[src/rtl/mem_io_bridge_if.sv]
// Byte-wide CPU memory port plus the RAM and UART side-band signals of the memory/IO bridge.
// The bridge takes the slave view; the CPU, RAM and UART environment takes the master view.
interface mem_io_bridge_if;
    logic        rdy_in;
    logic [31:0] cpu_a;
    logic [7:0]  cpu_dout;
    logic        cpu_wr;
    logic [7:0]  cpu_din;
    logic        io_buffer_full;
    logic [16:0] ram_a;
    logic [7:0]  ram_din;
    logic        ram_we;
    logic [7:0]  ram_dout;
    logic [7:0]  rx_data;
    logic        rx_valid;
    logic        rx_pop;
    logic [7:0]  tx_data;
    logic        tx_valid;
    logic        tx_ready;
    logic        program_end;

    modport slave (
        input  rdy_in, cpu_a, cpu_dout, cpu_wr, ram_dout, rx_data, rx_valid, tx_ready,
        output cpu_din, io_buffer_full, ram_a, ram_din, ram_we, rx_pop, tx_data, tx_valid,
               program_end
    );

    modport master (
        output rdy_in, cpu_a, cpu_dout, cpu_wr, ram_dout, rx_data, rx_valid, tx_ready,
        input  cpu_din, io_buffer_full, ram_a, ram_din, ram_we, rx_pop, tx_data, tx_valid,
               program_end
    );
endinterface

[src/rtl/mem_io_bridge.sv]
// Memory/IO bridge: decodes CPU accesses into RAM or the IO window, returns read data one
// cycle later, buffers UART output in a tagged TX FIFO and flags program end.
module mem_io_bridge #(
    parameter int TX_DEPTH_LOG = 4,
    parameter int FULL_MARGIN  = 2
) (
    input  logic          clk_in,
    input  logic          rst_in,
    mem_io_bridge_if.slave bus
);
    localparam int DEPTH = 1 << TX_DEPTH_LOG;
    localparam logic [TX_DEPTH_LOG:0] DEPTH_CNT  = (TX_DEPTH_LOG + 1)'(DEPTH);
    localparam logic [TX_DEPTH_LOG:0] FULL_LEVEL = (TX_DEPTH_LOG + 1)'(DEPTH - FULL_MARGIN);

    typedef enum logic [2:0] {
        SEL_RAM,
        SEL_RX,
        SEL_CNT0,
        SEL_CNT1,
        SEL_CNT2,
        SEL_CNT3,
        SEL_ZERO
    } sel_t;

    typedef struct packed {
        logic       end_tag;
        logic [7:0] data;
    } tx_entry_t;

    // Address decode
    logic io;
    logic off_rx;
    logic off_cnt;
    logic rd_en;
    logic wr_en;
    logic snap_load;
    logic unused_addr_bits;

    assign io        = (bus.cpu_a[17:16] == 2'b11);
    assign off_rx    = io && (bus.cpu_a[15:0] == 16'h0000);
    assign off_cnt   = io && (bus.cpu_a[15:2] == 14'h0001);
    assign rd_en     = bus.rdy_in & ~bus.cpu_wr;
    assign wr_en     = bus.rdy_in & bus.cpu_wr;
    assign snap_load = rd_en & off_cnt & (bus.cpu_a[1:0] == 2'b00);
    assign unused_addr_bits = ^bus.cpu_a[31:18];

    assign bus.ram_a   = bus.cpu_a[16:0];
    assign bus.ram_din = bus.cpu_dout;
    assign bus.ram_we  = wr_en & ~io;
    assign bus.rx_pop  = rd_en & off_rx & bus.rx_valid;

    // Read-source selection
    sel_t        sel_q;
    sel_t        sel_d;
    logic [7:0]  rx_q;
    logic [31:0] cycle_cnt;
    logic [31:0] snap;
    logic [7:0]  din_mux;

    // NOTE: every signal written in an always_comb gets a default first, so no path can
    // leave it unassigned and infer a latch.
    always_comb begin
        sel_d = sel_q;
        if (rd_en) begin
            if (!io) begin
                sel_d = SEL_RAM;
            end else if (off_rx) begin
                sel_d = bus.rx_valid ? SEL_RX : SEL_ZERO;
            end else if (off_cnt) begin
                case (bus.cpu_a[1:0])
                    2'd0:    sel_d = SEL_CNT0;
                    2'd1:    sel_d = SEL_CNT1;
                    2'd2:    sel_d = SEL_CNT2;
                    default: sel_d = SEL_CNT3;
                endcase
            end else begin
                sel_d = SEL_ZERO;
            end
        end
    end

    always_comb begin
        din_mux = 8'h00;
        case (sel_q)
            SEL_RAM:  din_mux = bus.ram_dout;
            SEL_RX:   din_mux = rx_q;
            SEL_CNT0: din_mux = snap[7:0];
            SEL_CNT1: din_mux = snap[15:8];
            SEL_CNT2: din_mux = snap[23:16];
            SEL_CNT3: din_mux = snap[31:24];
            default:  din_mux = 8'h00;
        endcase
    end

    assign bus.cpu_din = din_mux;

    // TX FIFO
    tx_entry_t                 fifo_mem [DEPTH];
    logic [TX_DEPTH_LOG-1:0]   head;
    logic [TX_DEPTH_LOG-1:0]   tail;
    logic [TX_DEPTH_LOG:0]     count;
    logic [TX_DEPTH_LOG:0]     count_next;
    logic                      full_q;
    logic                      end_pending;
    logic                      end_q;
    logic                      push_char;
    logic                      push_end;
    logic                      push;
    logic                      pop;
    tx_entry_t                 head_entry;
    tx_entry_t                 push_entry;

    assign push_char  = wr_en & off_rx & (bus.cpu_dout != 8'h00);
    // The end marker bypasses the zero filter and may be queued only once per program.
    assign push_end   = wr_en & off_cnt & (bus.cpu_a[1:0] == 2'b00) & ~end_pending & ~end_q;
    assign bus.tx_valid = (count != '0);
    assign pop        = bus.tx_valid & bus.tx_ready;
    // A push into a full FIFO still lands when the head leaves on the same edge.
    assign push       = (push_char | push_end) & ((count != DEPTH_CNT) | pop);
    assign head_entry = fifo_mem[head];
    assign push_entry = '{end_tag: push_end, data: (push_end ? 8'h00 : bus.cpu_dout)};

    assign bus.tx_data        = bus.tx_valid ? head_entry.data : 8'h00;
    assign bus.io_buffer_full = full_q;
    assign bus.program_end    = end_q;

    always_comb begin
        count_next = count;
        case ({push, pop})
            2'b10:   count_next = count + (TX_DEPTH_LOG + 1)'(1);
            2'b01:   count_next = count - (TX_DEPTH_LOG + 1)'(1);
            default: count_next = count;
        endcase
    end

    // NOTE: the FIFO storage has no reset; tx_valid gates every read of it, so stale
    // contents are never observed and the array can map onto plain RAM.
    always_ff @(posedge clk_in) begin
        if (push) begin
            fifo_mem[tail] <= push_entry;
        end
    end

    // NOTE: sequential state uses non-blocking assignments so every register samples the
    // pre-edge values regardless of statement order.
    always_ff @(posedge clk_in or negedge rst_in) begin
        if (!rst_in) begin
            head        <= '0;
            tail        <= '0;
            count       <= '0;
            full_q      <= 1'b0;
            end_pending <= 1'b0;
            end_q       <= 1'b0;
        end else begin
            if (push) begin
                tail <= tail + TX_DEPTH_LOG'(1);
            end
            if (pop) begin
                head <= head + TX_DEPTH_LOG'(1);
            end
            count  <= count_next;
            full_q <= (count_next >= FULL_LEVEL);
            if (push && push_end) begin
                end_pending <= 1'b1;
            end
            if (pop && head_entry.end_tag) begin
                end_pending <= 1'b0;
                end_q       <= 1'b1;
            end
        end
    end

    // CPU-side state: frozen while rdy_in is low
    always_ff @(posedge clk_in or negedge rst_in) begin
        if (!rst_in) begin
            sel_q     <= SEL_ZERO;
            rx_q      <= 8'h00;
            cycle_cnt <= 32'h0000_0000;
            snap      <= 32'h0000_0000;
        end else begin
            sel_q <= sel_d;
            if (bus.rdy_in) begin
                cycle_cnt <= cycle_cnt + 32'd1;
            end
            if (snap_load) begin
                snap <= cycle_cnt;
            end
            if (bus.rx_pop) begin
                rx_q <= bus.rx_data;
            end
        end
    end
endmodule

[src/flat_wrapper.sv]
// flat-port wrapper written by rule: the top's interface ports become plain ports
module mem_io_bridge_flat 
#(
    parameter int TX_DEPTH_LOG = 4,
    parameter int FULL_MARGIN  = 2
)
  (clk_in, rst_in, bus_rdy_in, bus_cpu_a, bus_cpu_dout, bus_cpu_wr, bus_ram_dout, bus_rx_data, bus_rx_valid, bus_tx_ready, bus_cpu_din, bus_io_buffer_full, bus_ram_a, bus_ram_din, bus_ram_we, bus_rx_pop, bus_tx_data, bus_tx_valid, bus_program_end);
  mem_io_bridge_if bus_i ();
  input  logic clk_in;
  input  logic rst_in;
  input wire logic [$bits(bus_i.rdy_in)-1:0] bus_rdy_in;
  input wire logic [$bits(bus_i.cpu_a)-1:0] bus_cpu_a;
  input wire logic [$bits(bus_i.cpu_dout)-1:0] bus_cpu_dout;
  input wire logic [$bits(bus_i.cpu_wr)-1:0] bus_cpu_wr;
  input wire logic [$bits(bus_i.ram_dout)-1:0] bus_ram_dout;
  input wire logic [$bits(bus_i.rx_data)-1:0] bus_rx_data;
  input wire logic [$bits(bus_i.rx_valid)-1:0] bus_rx_valid;
  input wire logic [$bits(bus_i.tx_ready)-1:0] bus_tx_ready;
  output wire logic [$bits(bus_i.cpu_din)-1:0] bus_cpu_din;
  output wire logic [$bits(bus_i.io_buffer_full)-1:0] bus_io_buffer_full;
  output wire logic [$bits(bus_i.ram_a)-1:0] bus_ram_a;
  output wire logic [$bits(bus_i.ram_din)-1:0] bus_ram_din;
  output wire logic [$bits(bus_i.ram_we)-1:0] bus_ram_we;
  output wire logic [$bits(bus_i.rx_pop)-1:0] bus_rx_pop;
  output wire logic [$bits(bus_i.tx_data)-1:0] bus_tx_data;
  output wire logic [$bits(bus_i.tx_valid)-1:0] bus_tx_valid;
  output wire logic [$bits(bus_i.program_end)-1:0] bus_program_end;
  assign bus_i.rdy_in = bus_rdy_in;
  assign bus_i.cpu_a = bus_cpu_a;
  assign bus_i.cpu_dout = bus_cpu_dout;
  assign bus_i.cpu_wr = bus_cpu_wr;
  assign bus_i.ram_dout = bus_ram_dout;
  assign bus_i.rx_data = bus_rx_data;
  assign bus_i.rx_valid = bus_rx_valid;
  assign bus_i.tx_ready = bus_tx_ready;
  assign bus_cpu_din = bus_i.cpu_din;
  assign bus_io_buffer_full = bus_i.io_buffer_full;
  assign bus_ram_a = bus_i.ram_a;
  assign bus_ram_din = bus_i.ram_din;
  assign bus_ram_we = bus_i.ram_we;
  assign bus_rx_pop = bus_i.rx_pop;
  assign bus_tx_data = bus_i.tx_data;
  assign bus_tx_valid = bus_i.tx_valid;
  assign bus_program_end = bus_i.program_end;
  mem_io_bridge #(.TX_DEPTH_LOG(TX_DEPTH_LOG), .FULL_MARGIN(FULL_MARGIN)) u_core (.clk_in(clk_in), .rst_in(rst_in), .bus(bus_i));
endmodule
[config.mk]
export PLATFORM = ihp-sg13g2
export DESIGN_NAME = mem_io_bridge_flat
export DESIGN_NICKNAME = d
export VERILOG_FILES = /design/src/rtl/mem_io_bridge_if.sv /design/src/rtl/mem_io_bridge.sv /design/src/flat_wrapper.sv
export SDC_FILE = /design/constraint.sdc
export NUM_CORES = 1
export LEC_CHECK = 0
export BUFFER_PORTS_ARGS = -buffer_cell sg13g2_buf_4
export CORE_MARGIN = 22
export CORE_UTILIZATION = 55
export DETAILED_ROUTE_END_ITERATION = 6
export GPL_TIMING_DRIVEN = 0
export HOLD_SLACK_MARGIN = 0.03
export PLACE_DENSITY_LB_ADDON = 0.1
export SLEW_MARGIN = 40
export SYNTH_ARGS = -nofsm -noshare
export SYNTH_HDL_FRONTEND = slang
export SYNTH_SLANG_ARGS = --single-unit
export TNS_END_PERCENT = 50
[constraint.sdc]
create_clock -name clk_in -period 2.25 [get_ports clk_in]
set_clock_uncertainty 0.1 [all_clocks]
set_input_delay 0.5625 -clock clk_in [delete_from_list [all_inputs] [get_ports clk_in]]
set_output_delay 0.5625 -clock clk_in [all_outputs]
set_load 0.02 [all_outputs]
==> impl_metrics.ini, run 1 <==
[power]
p_comb_share_pct = 17.5
power_density_nw_per_um2 = 450
clkPwrFrac_pct = 31.6
switching_share_pct = 17.8
switchingPower_mw = 2.07
power.internal_mw = 9.55
total_power_mw = 11.6
leakage_nw = 912
peakVddDrop_mv = 12.5
p_seq_share_pct = 51.0

[placement]
io_buffers = 91
place.gp.congestion = 0.535
pre_cts_slack_ns = -0.795
dp.final_hpwl_um = 33900

[clocking]
cts_buffers = 39
cts.root.buffer_cell = buf_8
clkTransAtPathRegs_ns = 0.02
cts_max_level = 3
clockBufferDepth = 3
cts.sinks = 235
clock_latency_ns = 0.30
cts_tree = done
cts_hold_buf = 0

[critical_path]
crit_path_top_delay_cell = and3_1
crit_fanout = 8
crit_family = simple AND/OR/NAND/NOR gates
arrival_ns = 1.56
required_ns = 1.59
path_class = input port to output pin
path_cells = buf_4 -> and2_1 -> buf_2 -> and3_1 -> nand4_1 -> nor3_1 -> buf_2 -> buf_8 -> buf_4
max_stage_delay_ns = 0.16
end_kind = output pin
cp_num_buf_inv = 5
start_kind = input port

[sta]
tightest_slew_ns = 0.308
fmax_mhz = 451
setup_viol = 0
finalHoldViolations = 0
period_minus_slack_ns = 2.22
drv_fanout = 0
slew_headroom_pct = 87.7
slew_violations = 0
setup_slack_ns = 0.0304
rsz0062_at_grt = true
finalCritPeriodShare_pct = 98.7

[floorplan]
n_tap_cell = 0
die_w_um = 238
fp.dieH_um = 238
die-area_um2 = 56700
io_pins = 108
start_util_pct = 55.5
row_count = 51
coreArea_um2 = 37400

[synthesis]
ys_ff_latch = 235
syn-cell-area_um2 = 20700
synth_commonest_cells = dfrbpq_1 (235), nand2_1 (158), o21ai_1 (145)
synth_top_area_share_pct = 55.5
synth_area_leader_cell = dfrbpq_1
synth_area_per_cell_um2 = 20.6
synthTopCellsByArea = dfrbpq_1 (56%), mux4_1 (8.6%), o21ai_1 (6.3%)
synth.most_common_cell = dfrbpq_1
synthCells = 1006
yosysWarnings = 1
synth_cell_types = 36
synth-main-ff-cell = dfrbpq_1
ys_seq_area_share_pct = 55.5

[grt]
antenna_found_initial = 0
grt_pass1_wl_um = 65600
busiest_layer = Metal2
grt.metal3_usage_pct = 15.5
grt_max_degree = 9
grt_use_metal2_pct = 25.6
grt_usage_pct = 10.1
first_global_vias = 8804
grt-ovfl-total = 0
gr-usage-metal4_pct = 0.283

[job]
maxCapViolCount = 0

[drt]
drcViolationCount = 0
drt-pass1-iter-count = 4
dr_total_vias = 8574
drtIter0Drc = 548
viasPerCell = 6.24
routed_wl_um = 43600
drtAntennaViolNets = 0
drt-wirelength-per-cell_um = 31.7

[cells_and_area]
fillers = 1667
antenna_cells = 0
post-route-util_pct = 69.0
layout-drive-gt1-share_pct = 18.0
final_nets = 1436
area_delta_synth_final_pct = 24.5

[worst_hold_path]
hold_path_class = flop to flop

[outcome]
outcome = finished clean
==> registers in the layout, summed over array words and instances, names as in the netlist <==
signal	count
u_core.snap	32
u_core.bus.program_end	1
u_core.bus.io_buffer_full	1
u_core.count	5
u_core.cycle_cnt	32
u_core.fifo_mem	144
u_core.sel_q	3
u_core.rx_q	8
u_core.end_pending	1
u_core.head	4
u_core.tail	4
==> tightest hold or removal path, stage by stage, from the launching register on <==
cell	delay (ns)
dfrbpq_1	0.17
nand2_1	0.04
o21ai_1	0.04
==> power groups by stage <==
stage | clock network (mW) | registers [mW] | logic, mW
2_1_floorplan | 0 | 5.94 | 1.42
3_3_place_gp | 0 | 5.94 | 1.76
3_5_place_dp | 0 | 5.95 | 1.86
4_1_cts | 3.68 | 5.92 | 1.97
5_1_grt | 3.84 | 5.93 | 2.11
6_report | 3.67 | 5.92 | 2.03
==> cell families after synthesis <==
kind of cell           after synthesis  share of synthesized area (%)
AO/OA/AOI/OAI                      176                           7.94
XOR/XNOR                            43                           3.01
flip-flops                         235                           55.5
buffers and inverters              131                           6.43
other                                1                         0.0350
AND/OR/NAND/NOR                    312                           13.1
multiplexers                       108                           14.0
==> layer usage <==
layer	share of wire [%]	wire [um]
Metal2	53	23300
Metal3	43	18700
Metal4	3.7	1600
Metal5	0	0
==> per-stage QoR <==
stage                     hold slack, ns  setup TNS [ns]  std cells  area, um^2
after floorplan                    0.160               0       1149       21800
after global placement             0.171           -3.77       1240       23100
after detailed placement           0.172          -60.93       1320       23700
after CTS                          0.183               0       1365       25600
after global routing               0.193          -0.160       1375       25800
final                              0.183               0       1375       25800
==> placed cells by master (no fill, tap or decap), drive strengths merged <==
master  synthesis  routed
buf           116     342
dfrbpq        235     235
nand2         159     159
o21ai         145     145
tiehi           1     144
mux2           61      61
mux4           47      47
xnor2          32      32
nand4          30      30
nor2b          26      26
nor2           24      24
and2           17      17
a21oi          16      16
inv            15      15
nand3          14      14
nor3           12      12
xor2           11      11
nor4           11      11
a22oi           8       8
and4            8       8
and3            5       5
a221oi          5       5
or4             2       2
a21o            2       2
nand2b          2       2
or3             1       1
or2             1       1
==> worst paths after layout <==
kind / startpoint / end / slack [ns] / depth (start not counted)
max in group asynchronous: rst_in / u_core.cycle_cnt[31]$_DFFE_PN0P_ / 0.89 / 4
hold / removal: u_core.fifo_mem[12][5]$_DFFE_PP_ / u_core.fifo_mem[12][5]$_DFFE_PP_ / 0.18 / 2
hold reg to reg: u_core.fifo_mem[12][5]$_DFFE_PP_ / u_core.fifo_mem[12][5]$_DFFE_PP_ / 0.18 / 2
min in group asynchronous: rst_in / u_core.snap[7]$_DFFE_PN0P_ / 0.53 / 2
setup reg to reg: u_core.count[1]$_DFF_PN0_ / u_core.fifo_mem[4][7]$_DFFE_PP_ / 0.20 / 14
setup / recovery: bus_cpu_a[17] / bus_rx_pop / 0.03 / 9
==> layout make-up <==
type | instances | area [um^2] | share of cell area, %
Timing Repair Buffer | 188 | 2270 | 8.81
Buffer | 112 | 1260 | 4.88
Tie cell | 144 | 1050 | 4.05
Multi-Input combinational cell | 639 | 7930 | 30.7
Sequential cell | 235 | 11500 | 44.6
Clock buffer | 42 | 1710 | 6.62
Inverter | 15 | 81.6 | 0.316
==> what timing repair did <==
item | CTS | global route
resized for setup | 58 | 21
cloned | 0 | 0
endpoints found under the setup margin | 96 | 122
setup buffers | 7 | 10
pin swaps | 4 | 5
Power figures use the tool's default switching activity.
==> run 2, diff against run 1 <==
--- a/config.mk
+++ b/config.mk
@@ -12,6 +12,7 @@
 export GPL_TIMING_DRIVEN = 0
 export HOLD_SLACK_MARGIN = 0.03
 export PLACE_DENSITY_LB_ADDON = 0.1
+export RECOVER_POWER = 50
 export SLEW_MARGIN = 40
 export SYNTH_ARGS = -nofsm -noshare
 export SYNTH_HDL_FRONTEND = slang
==> run 2 against run 1 <==
Against the previous run: sequential power barely moved; combinational power hardly changed; non-clock buffer count unchanged; setup slack better by 0.0022 ns; sequential cell count stayed put; critical path depth is the same; critical endpoint unchanged; sequential share of layout area grew 0.46 points; maximum frequency barely moved; worst hold slack got worse by 0.00062 ns; final area shrank 1.0%.
==> impl_metrics.ini, run 2 (same netlist as run 1, synthesis figures left out) <==
[placement]
io_buffers = 91
place_inst = 1320
postPlaceCellArea_um2 = 23700
place.gp.congestion = 0.535
pre_cts_slack_ns = -0.795
dp.final_hpwl_um = 33900

[sta]
slew_violations = 0
drv_fanout = 0
slew_headroom_pct = 80.3
whs_ns = 0.182
setup_viol = 0
tns_ns = 0
setup_slack_ns = 0.0325
fmax_mhz = 451
rsz0062_at_grt = true
finalHoldViolations = 0
period_minus_slack_ns = 2.22
finalCritPeriodShare_pct = 98.6
tightest_slew_ns = 0.495

[cells_and_area]
final_area_um2 = 25600
layout.cells.non_filler = 1375
top_register = u_core.fifo_mem
largest_reg_flops = 144
final_nets = 1436
post-route-util_pct = 68.4
area_delta_synth_final_pct = 23.2
mostFrequentLayoutCell = dfrbpq_1
antenna_cells = 0
layout-drive-gt1-share_pct = 15.3
top_regs = u_core.fifo_mem: 144 flops, u_core.cycle_cnt: 32 flops, u_core.snap: 32 flops
mostFrequentLayoutCells = dfrbpq_1 (233), nand2_1 (154), buf_1 (151), o21ai_1 (145), tiehi (144)

[worst_hold_path]
min-delay-start = u_core.fifo_mem[12][5]$_DFFE_PP_
hold_depth = 2
hold_end = u_core.fifo_mem[12][5]$_DFFE_PP_
hold_path_class = flop to flop

[drt]
drtAntennaViolNets = 0
drcViolationCount = 0
drt-wirelength-per-cell_um = 31.8
dr_total_vias = 8550
drtIter0Drc = 503
routed_wl_um = 43700
drt-pass1-iter-count = 5
viasPerCell = 6.22

[floorplan]
coreArea_um2 = 37400
die-area_um2 = 56700
die_w_um = 238
start_util_pct = 55.5
row_count = 51
n_tap_cell = 0
fp.dieH_um = 238
io_pins = 108

[power]
power_density_nw_per_um2 = 453
peakVddDrop_mv = 12.4
leakage_nw = 919
total_power_mw = 11.6

[critical_path]
reg2reg_to = u_core.fifo_mem[10][8]$_DFFE_PP_
arrival_ns = 1.55
ff2ff_path_depth = 14
regToRegSetupSlack_ns = 0.09
end_kind = output pin
r2r-start = u_core.count[1]$_DFF_PN0_
required_ns = 1.59
path_class = input port to output pin
start_kind = input port
crit_fanout = 8

[grt]
grt_pass1_wl_um = 65600
grt-ovfl-total = 0
grt_max_degree = 9
first_global_vias = 8804
grt_usage_pct = 10.1
antenna_found_initial = 0

[job]
maxCapViolCount = 0

[clocking]
cts.root.buffer_cell = buf_8
cts_tree = done
cts_max_level = 3
cts_buffers = 39
cts.sinks = 235
clkTransAtPathRegs_ns = 0.02
clockBufferDepth = 3
clock_latency_ns = 0.30

[outcome]
outcome = finished clean
==> run 2: cell types whose count changed in the layout (fill, tap and decap cells not counted) <==
cell and change:
nor4_2 -1, nor4_1 +1, buf_2 -5, buf_8 -1, buf_1 +37, buf_4 -31
==> run 2: worst max-delay path by stage <==
stage / start / end / slack, ns / cells after the start
2_1_floorplan: u_core.head[0]$_DFFE_PN0P_ / bus_tx_data[0] / 0.24 / 6
3_3_place_gp: u_core.head[0]$_DFFE_PN0P_ / bus_tx_data[3] / -0.21 / 7
3_5_place_dp: u_core.head[0]$_DFFE_PN0P_ / bus_tx_data[1] / -0.80 / 9
4_1_cts: bus_cpu_a[3] / u_core.fifo_mem[8][4]$_DFFE_PP_ / 0.003 / 10
5_1_grt: bus_cpu_a[17] / bus_rx_pop / -0.06 / 9
6_report: bus_cpu_a[17] / bus_rx_pop / 0.03 / 9
==> run 2: power by group <==
part	total, mW	switching (mW)	internal (mW)
Combinational	2.00	0.741	1.26
Clock	3.66	1.24	2.42
Sequential	5.92	0.0743	5.85
Total	11.6	2.06	9.53
==> run 2: cell type report <==
class	instances	area, um^2
plain buffers	112	1220
repair buffers	188	2060
inverters	15	81.6
fillers	1700	11800
clock buffers	42	1710
multi-input cells	639	7920
tie cells	144	1050
flip-flops and latches	235	11500
==> run 2: timing repair <==
item                       CTS  global route
pin swaps                    4             5
setup endpoints to repair   96           122
setup buffers                7            10
gates resized for setup     58            21
hold buffers                 0             0
==> run 2: critical path: stages <==
cell     delay [ns]
buf_4          0.06
and2_1         0.08
buf_2          0.09
and3_1         0.15
nand4_1        0.16
nor3_1         0.14
buf_2          0.11
buf_8          0.09
buf_4          0.10
==> run 2: metal layers <==
| layer | vias to the layer above | GRT usage, % | wire length (um) |
|---|---|---|---|
| Metal5 | - | 0 | 12 |
| Metal4 | 3 | 0.283 | 1450 |
| Metal3 | 195 | 15.5 | 18800 |
| Metal2 | 4015 | 25.6 | 23400 |
| Metal1 | 4337 | - | - |
==> run 3, diff against run 2 <==
--- a/config.mk
+++ b/config.mk
@@ -11,7 +11,7 @@
 export DETAILED_ROUTE_END_ITERATION = 6
 export GPL_TIMING_DRIVEN = 0
 export HOLD_SLACK_MARGIN = 0.03
-export PLACE_DENSITY_LB_ADDON = 0.1
+export PLACE_DENSITY_LB_ADDON = 0.2
 export RECOVER_POWER = 50
 export SLEW_MARGIN = 40
 export SYNTH_ARGS = -nofsm -noshare
==> run 3 against run 2 <==
Against the previous run: routed wire length is 2.8% lower; count of clock-buffer cells in the layout stayed put; combinational power hardly changed; sequential share of layout area is 0.25 points lower; clock power hardly changed; final area is 0.55% higher; maximum frequency is 1.3% higher; critical endpoint unchanged; sequential cell count stayed put; first-iteration DRC count is 3.4% higher; largest cell class unchanged; register-to-register slack better by 0.06 ns; cell count is 0.65% higher; die area stayed put.
==> impl_metrics.ini, run 3 (same netlist as run 1, synthesis figures left out) <==
[worst_hold_path]
hold_path_class = flop to flop

[critical_path]
arrival_ns = 1.53
required_ns = 1.59
crit_fanout = 3
end_kind = output pin
start_kind = input port
path_class = input port to output pin
regToRegSetupSlack_ns = 0.15

[grt]
grt-ovfl-total = 0
antenna_found_initial = 0
first_global_vias = 8786
grt_usage_pct = 9.80
grt_max_degree = 9
grt_pass1_wl_um = 64700

[power]
switchingPower_mw = 2.03
p_seq_share_pct = 51.2
peakVddDrop_mv = 9.52
p_comb_share_pct = 17.2
power_density_nw_per_um2 = 450
power.internal_mw = 9.53
switching_share_pct = 17.6
leakage_nw = 905
clkPwrFrac_pct = 31.7

[drt]
routed_wl_um = 42500
dr_wl_metal3_um = 17300
drt-wirelength-per-cell_um = 30.7
drt-pass1-iter-count = 5
wl_metal4_um = 1470
top_layer = Metal4
drtAntennaViolNets = 0
viasPerCell = 6.19
wirelength_metal2_um = 23700
drtIter0Drc = 520
dr_total_vias = 8562
drcViolationCount = 0

[floorplan]
die_w_um = 238
start_util_pct = 55.5
fp.dieH_um = 238
row_count = 51
io_pins = 108
n_tap_cell = 0
coreArea_um2 = 37400
die-area_um2 = 56700

[sta]
drv_fanout = 0
tightest_slew_ns = 0.320
whs_ns = 0.181
slew_violations = 0
period_minus_slack_ns = 2.19
setup_viol = 0
slew_headroom_pct = 87.2
fmax_mhz = 457
finalHoldViolations = 0
finalCritPeriodShare_pct = 97.3
tns_ns = 0

[cells_and_area]
regArea_um2 = 11500
antenna_cells = 0
final_area_um2 = 25700
top_register = u_core.fifo_mem
mostFrequentLayoutCell = dfrbpq_1
top_regs = u_core.fifo_mem: 144 flops, u_core.cycle_cnt: 32 flops, u_core.snap: 32 flops
fillers = 1732
post-route-util_pct = 68.7
layout-drive-gt1-share_pct = 15.9
mostFrequentLayoutCells = dfrbpq_1 (233), nand2_1 (158), buf_1 (149), o21ai_1 (145), tiehi (144)
final_nets = 1445
multiInputGateArea_um2 = 7950
area_delta_synth_final_pct = 23.9
largest_reg_flops = 144

[clocking]
cts.root.buffer_cell = buf_8
clock_latency_ns = 0.29
cts.sinks = 235
clockBufferDepth = 3
cts_tree = done
cts_hold_buf = 0
cts_buffers = 39
clkTransAtPathRegs_ns = 0.02
cts_max_level = 3

[job]
maxCapViolCount = 0

[placement]
io_buffers = 91
dp.final_hpwl_um = 33800
postPlaceCellArea_um2 = 23700
place.gp.congestion = 0.514

[outcome]
outcome = finished clean
[run 3: power groups by stage]
| stage | Combinational (mW) | Sequential (mW) | Clock (mW) |
|---|---|---|---|
| 6_report | 1.98 | 5.92 | 3.66 |
| 5_1_grt | 2.07 | 5.93 | 3.82 |
| 4_1_cts | 1.92 | 5.93 | 3.67 |
| 3_5_place_dp | 1.85 | 5.95 | 0 |
| 3_3_place_gp | 1.75 | 5.95 | 0 |
| 2_1_floorplan | 1.42 | 5.94 | 0 |
[run 3: worst max-delay path, stage by stage]
cell     delay [ns]
buf_4          0.06
nor4_2         0.13
and3_1         0.14
nand4_1        0.16
buf_1          0.13
nor3_2         0.10
buf_2          0.11
buf_8          0.07
buf_8          0.07
[run 3: metrics by stage]
step	worst slack, ns	power [mW]	instances
global placement	-0.196	7.69	1240
floorplan	0.240	7.36	1149
CTS	0.000698	11.5	1381
finish	0.0603	11.6	1384
detailed placement	-0.712	7.79	1320
global route	-0.00245	11.8	1384
[run 3: area by class of cell]
| class | count | area share (%) |
|---|---|---|
| tie cells | 144 | 4.07 |
| plain buffers | 111 | 4.84 |
| flip-flops and latches | 235 | 44.8 |
| multi-input cells | 639 | 30.9 |
| inverters | 15 | 0.318 |
| repair buffers | 198 | 8.37 |
| clock buffers | 42 | 6.65 |
[run 3: path summary, 6_finish.rpt]
path / start / cells past startpoint / endpoint
worst max-delay path: bus_cpu_a[8] / 9 / bus_rx_pop
max in group asynchronous: rst_in / 5 / u_core.snap[7]$_DFFE_PN0P_
min in group asynchronous: rst_in / 2 / u_core.head[2]$_DFFE_PN0P_
worst min-delay path: u_core.fifo_mem[0][5]$_DFFE_PP_ / 2 / u_core.fifo_mem[0][5]$_DFFE_PP_
worst max register to register: u_core.count[1]$_DFF_PN0_ / 15 / u_core.fifo_mem[7][7]$_DFFE_PP_
worst min register to register: u_core.fifo_mem[0][5]$_DFFE_PP_ / 2 / u_core.fifo_mem[0][5]$_DFFE_PP_
[run 3: routing by layer]
metal | GRT usage, % | up-vias
Metal2 | 25.9 | 4012
Metal1 | - | 4352
Metal3 | 14.3 | 198
Metal4 | 0.367 | 0
Metal5 | 0 | -
[run 3: timing repair]
| item | 4_1_cts | 5_1_grt |
|---|---|---|
| endpoints found under the setup margin | 96 | 122 |
| setup buffers | 23 | 7 |
| pin swaps | 7 | 6 |
| resized for setup | 51 | 34 |
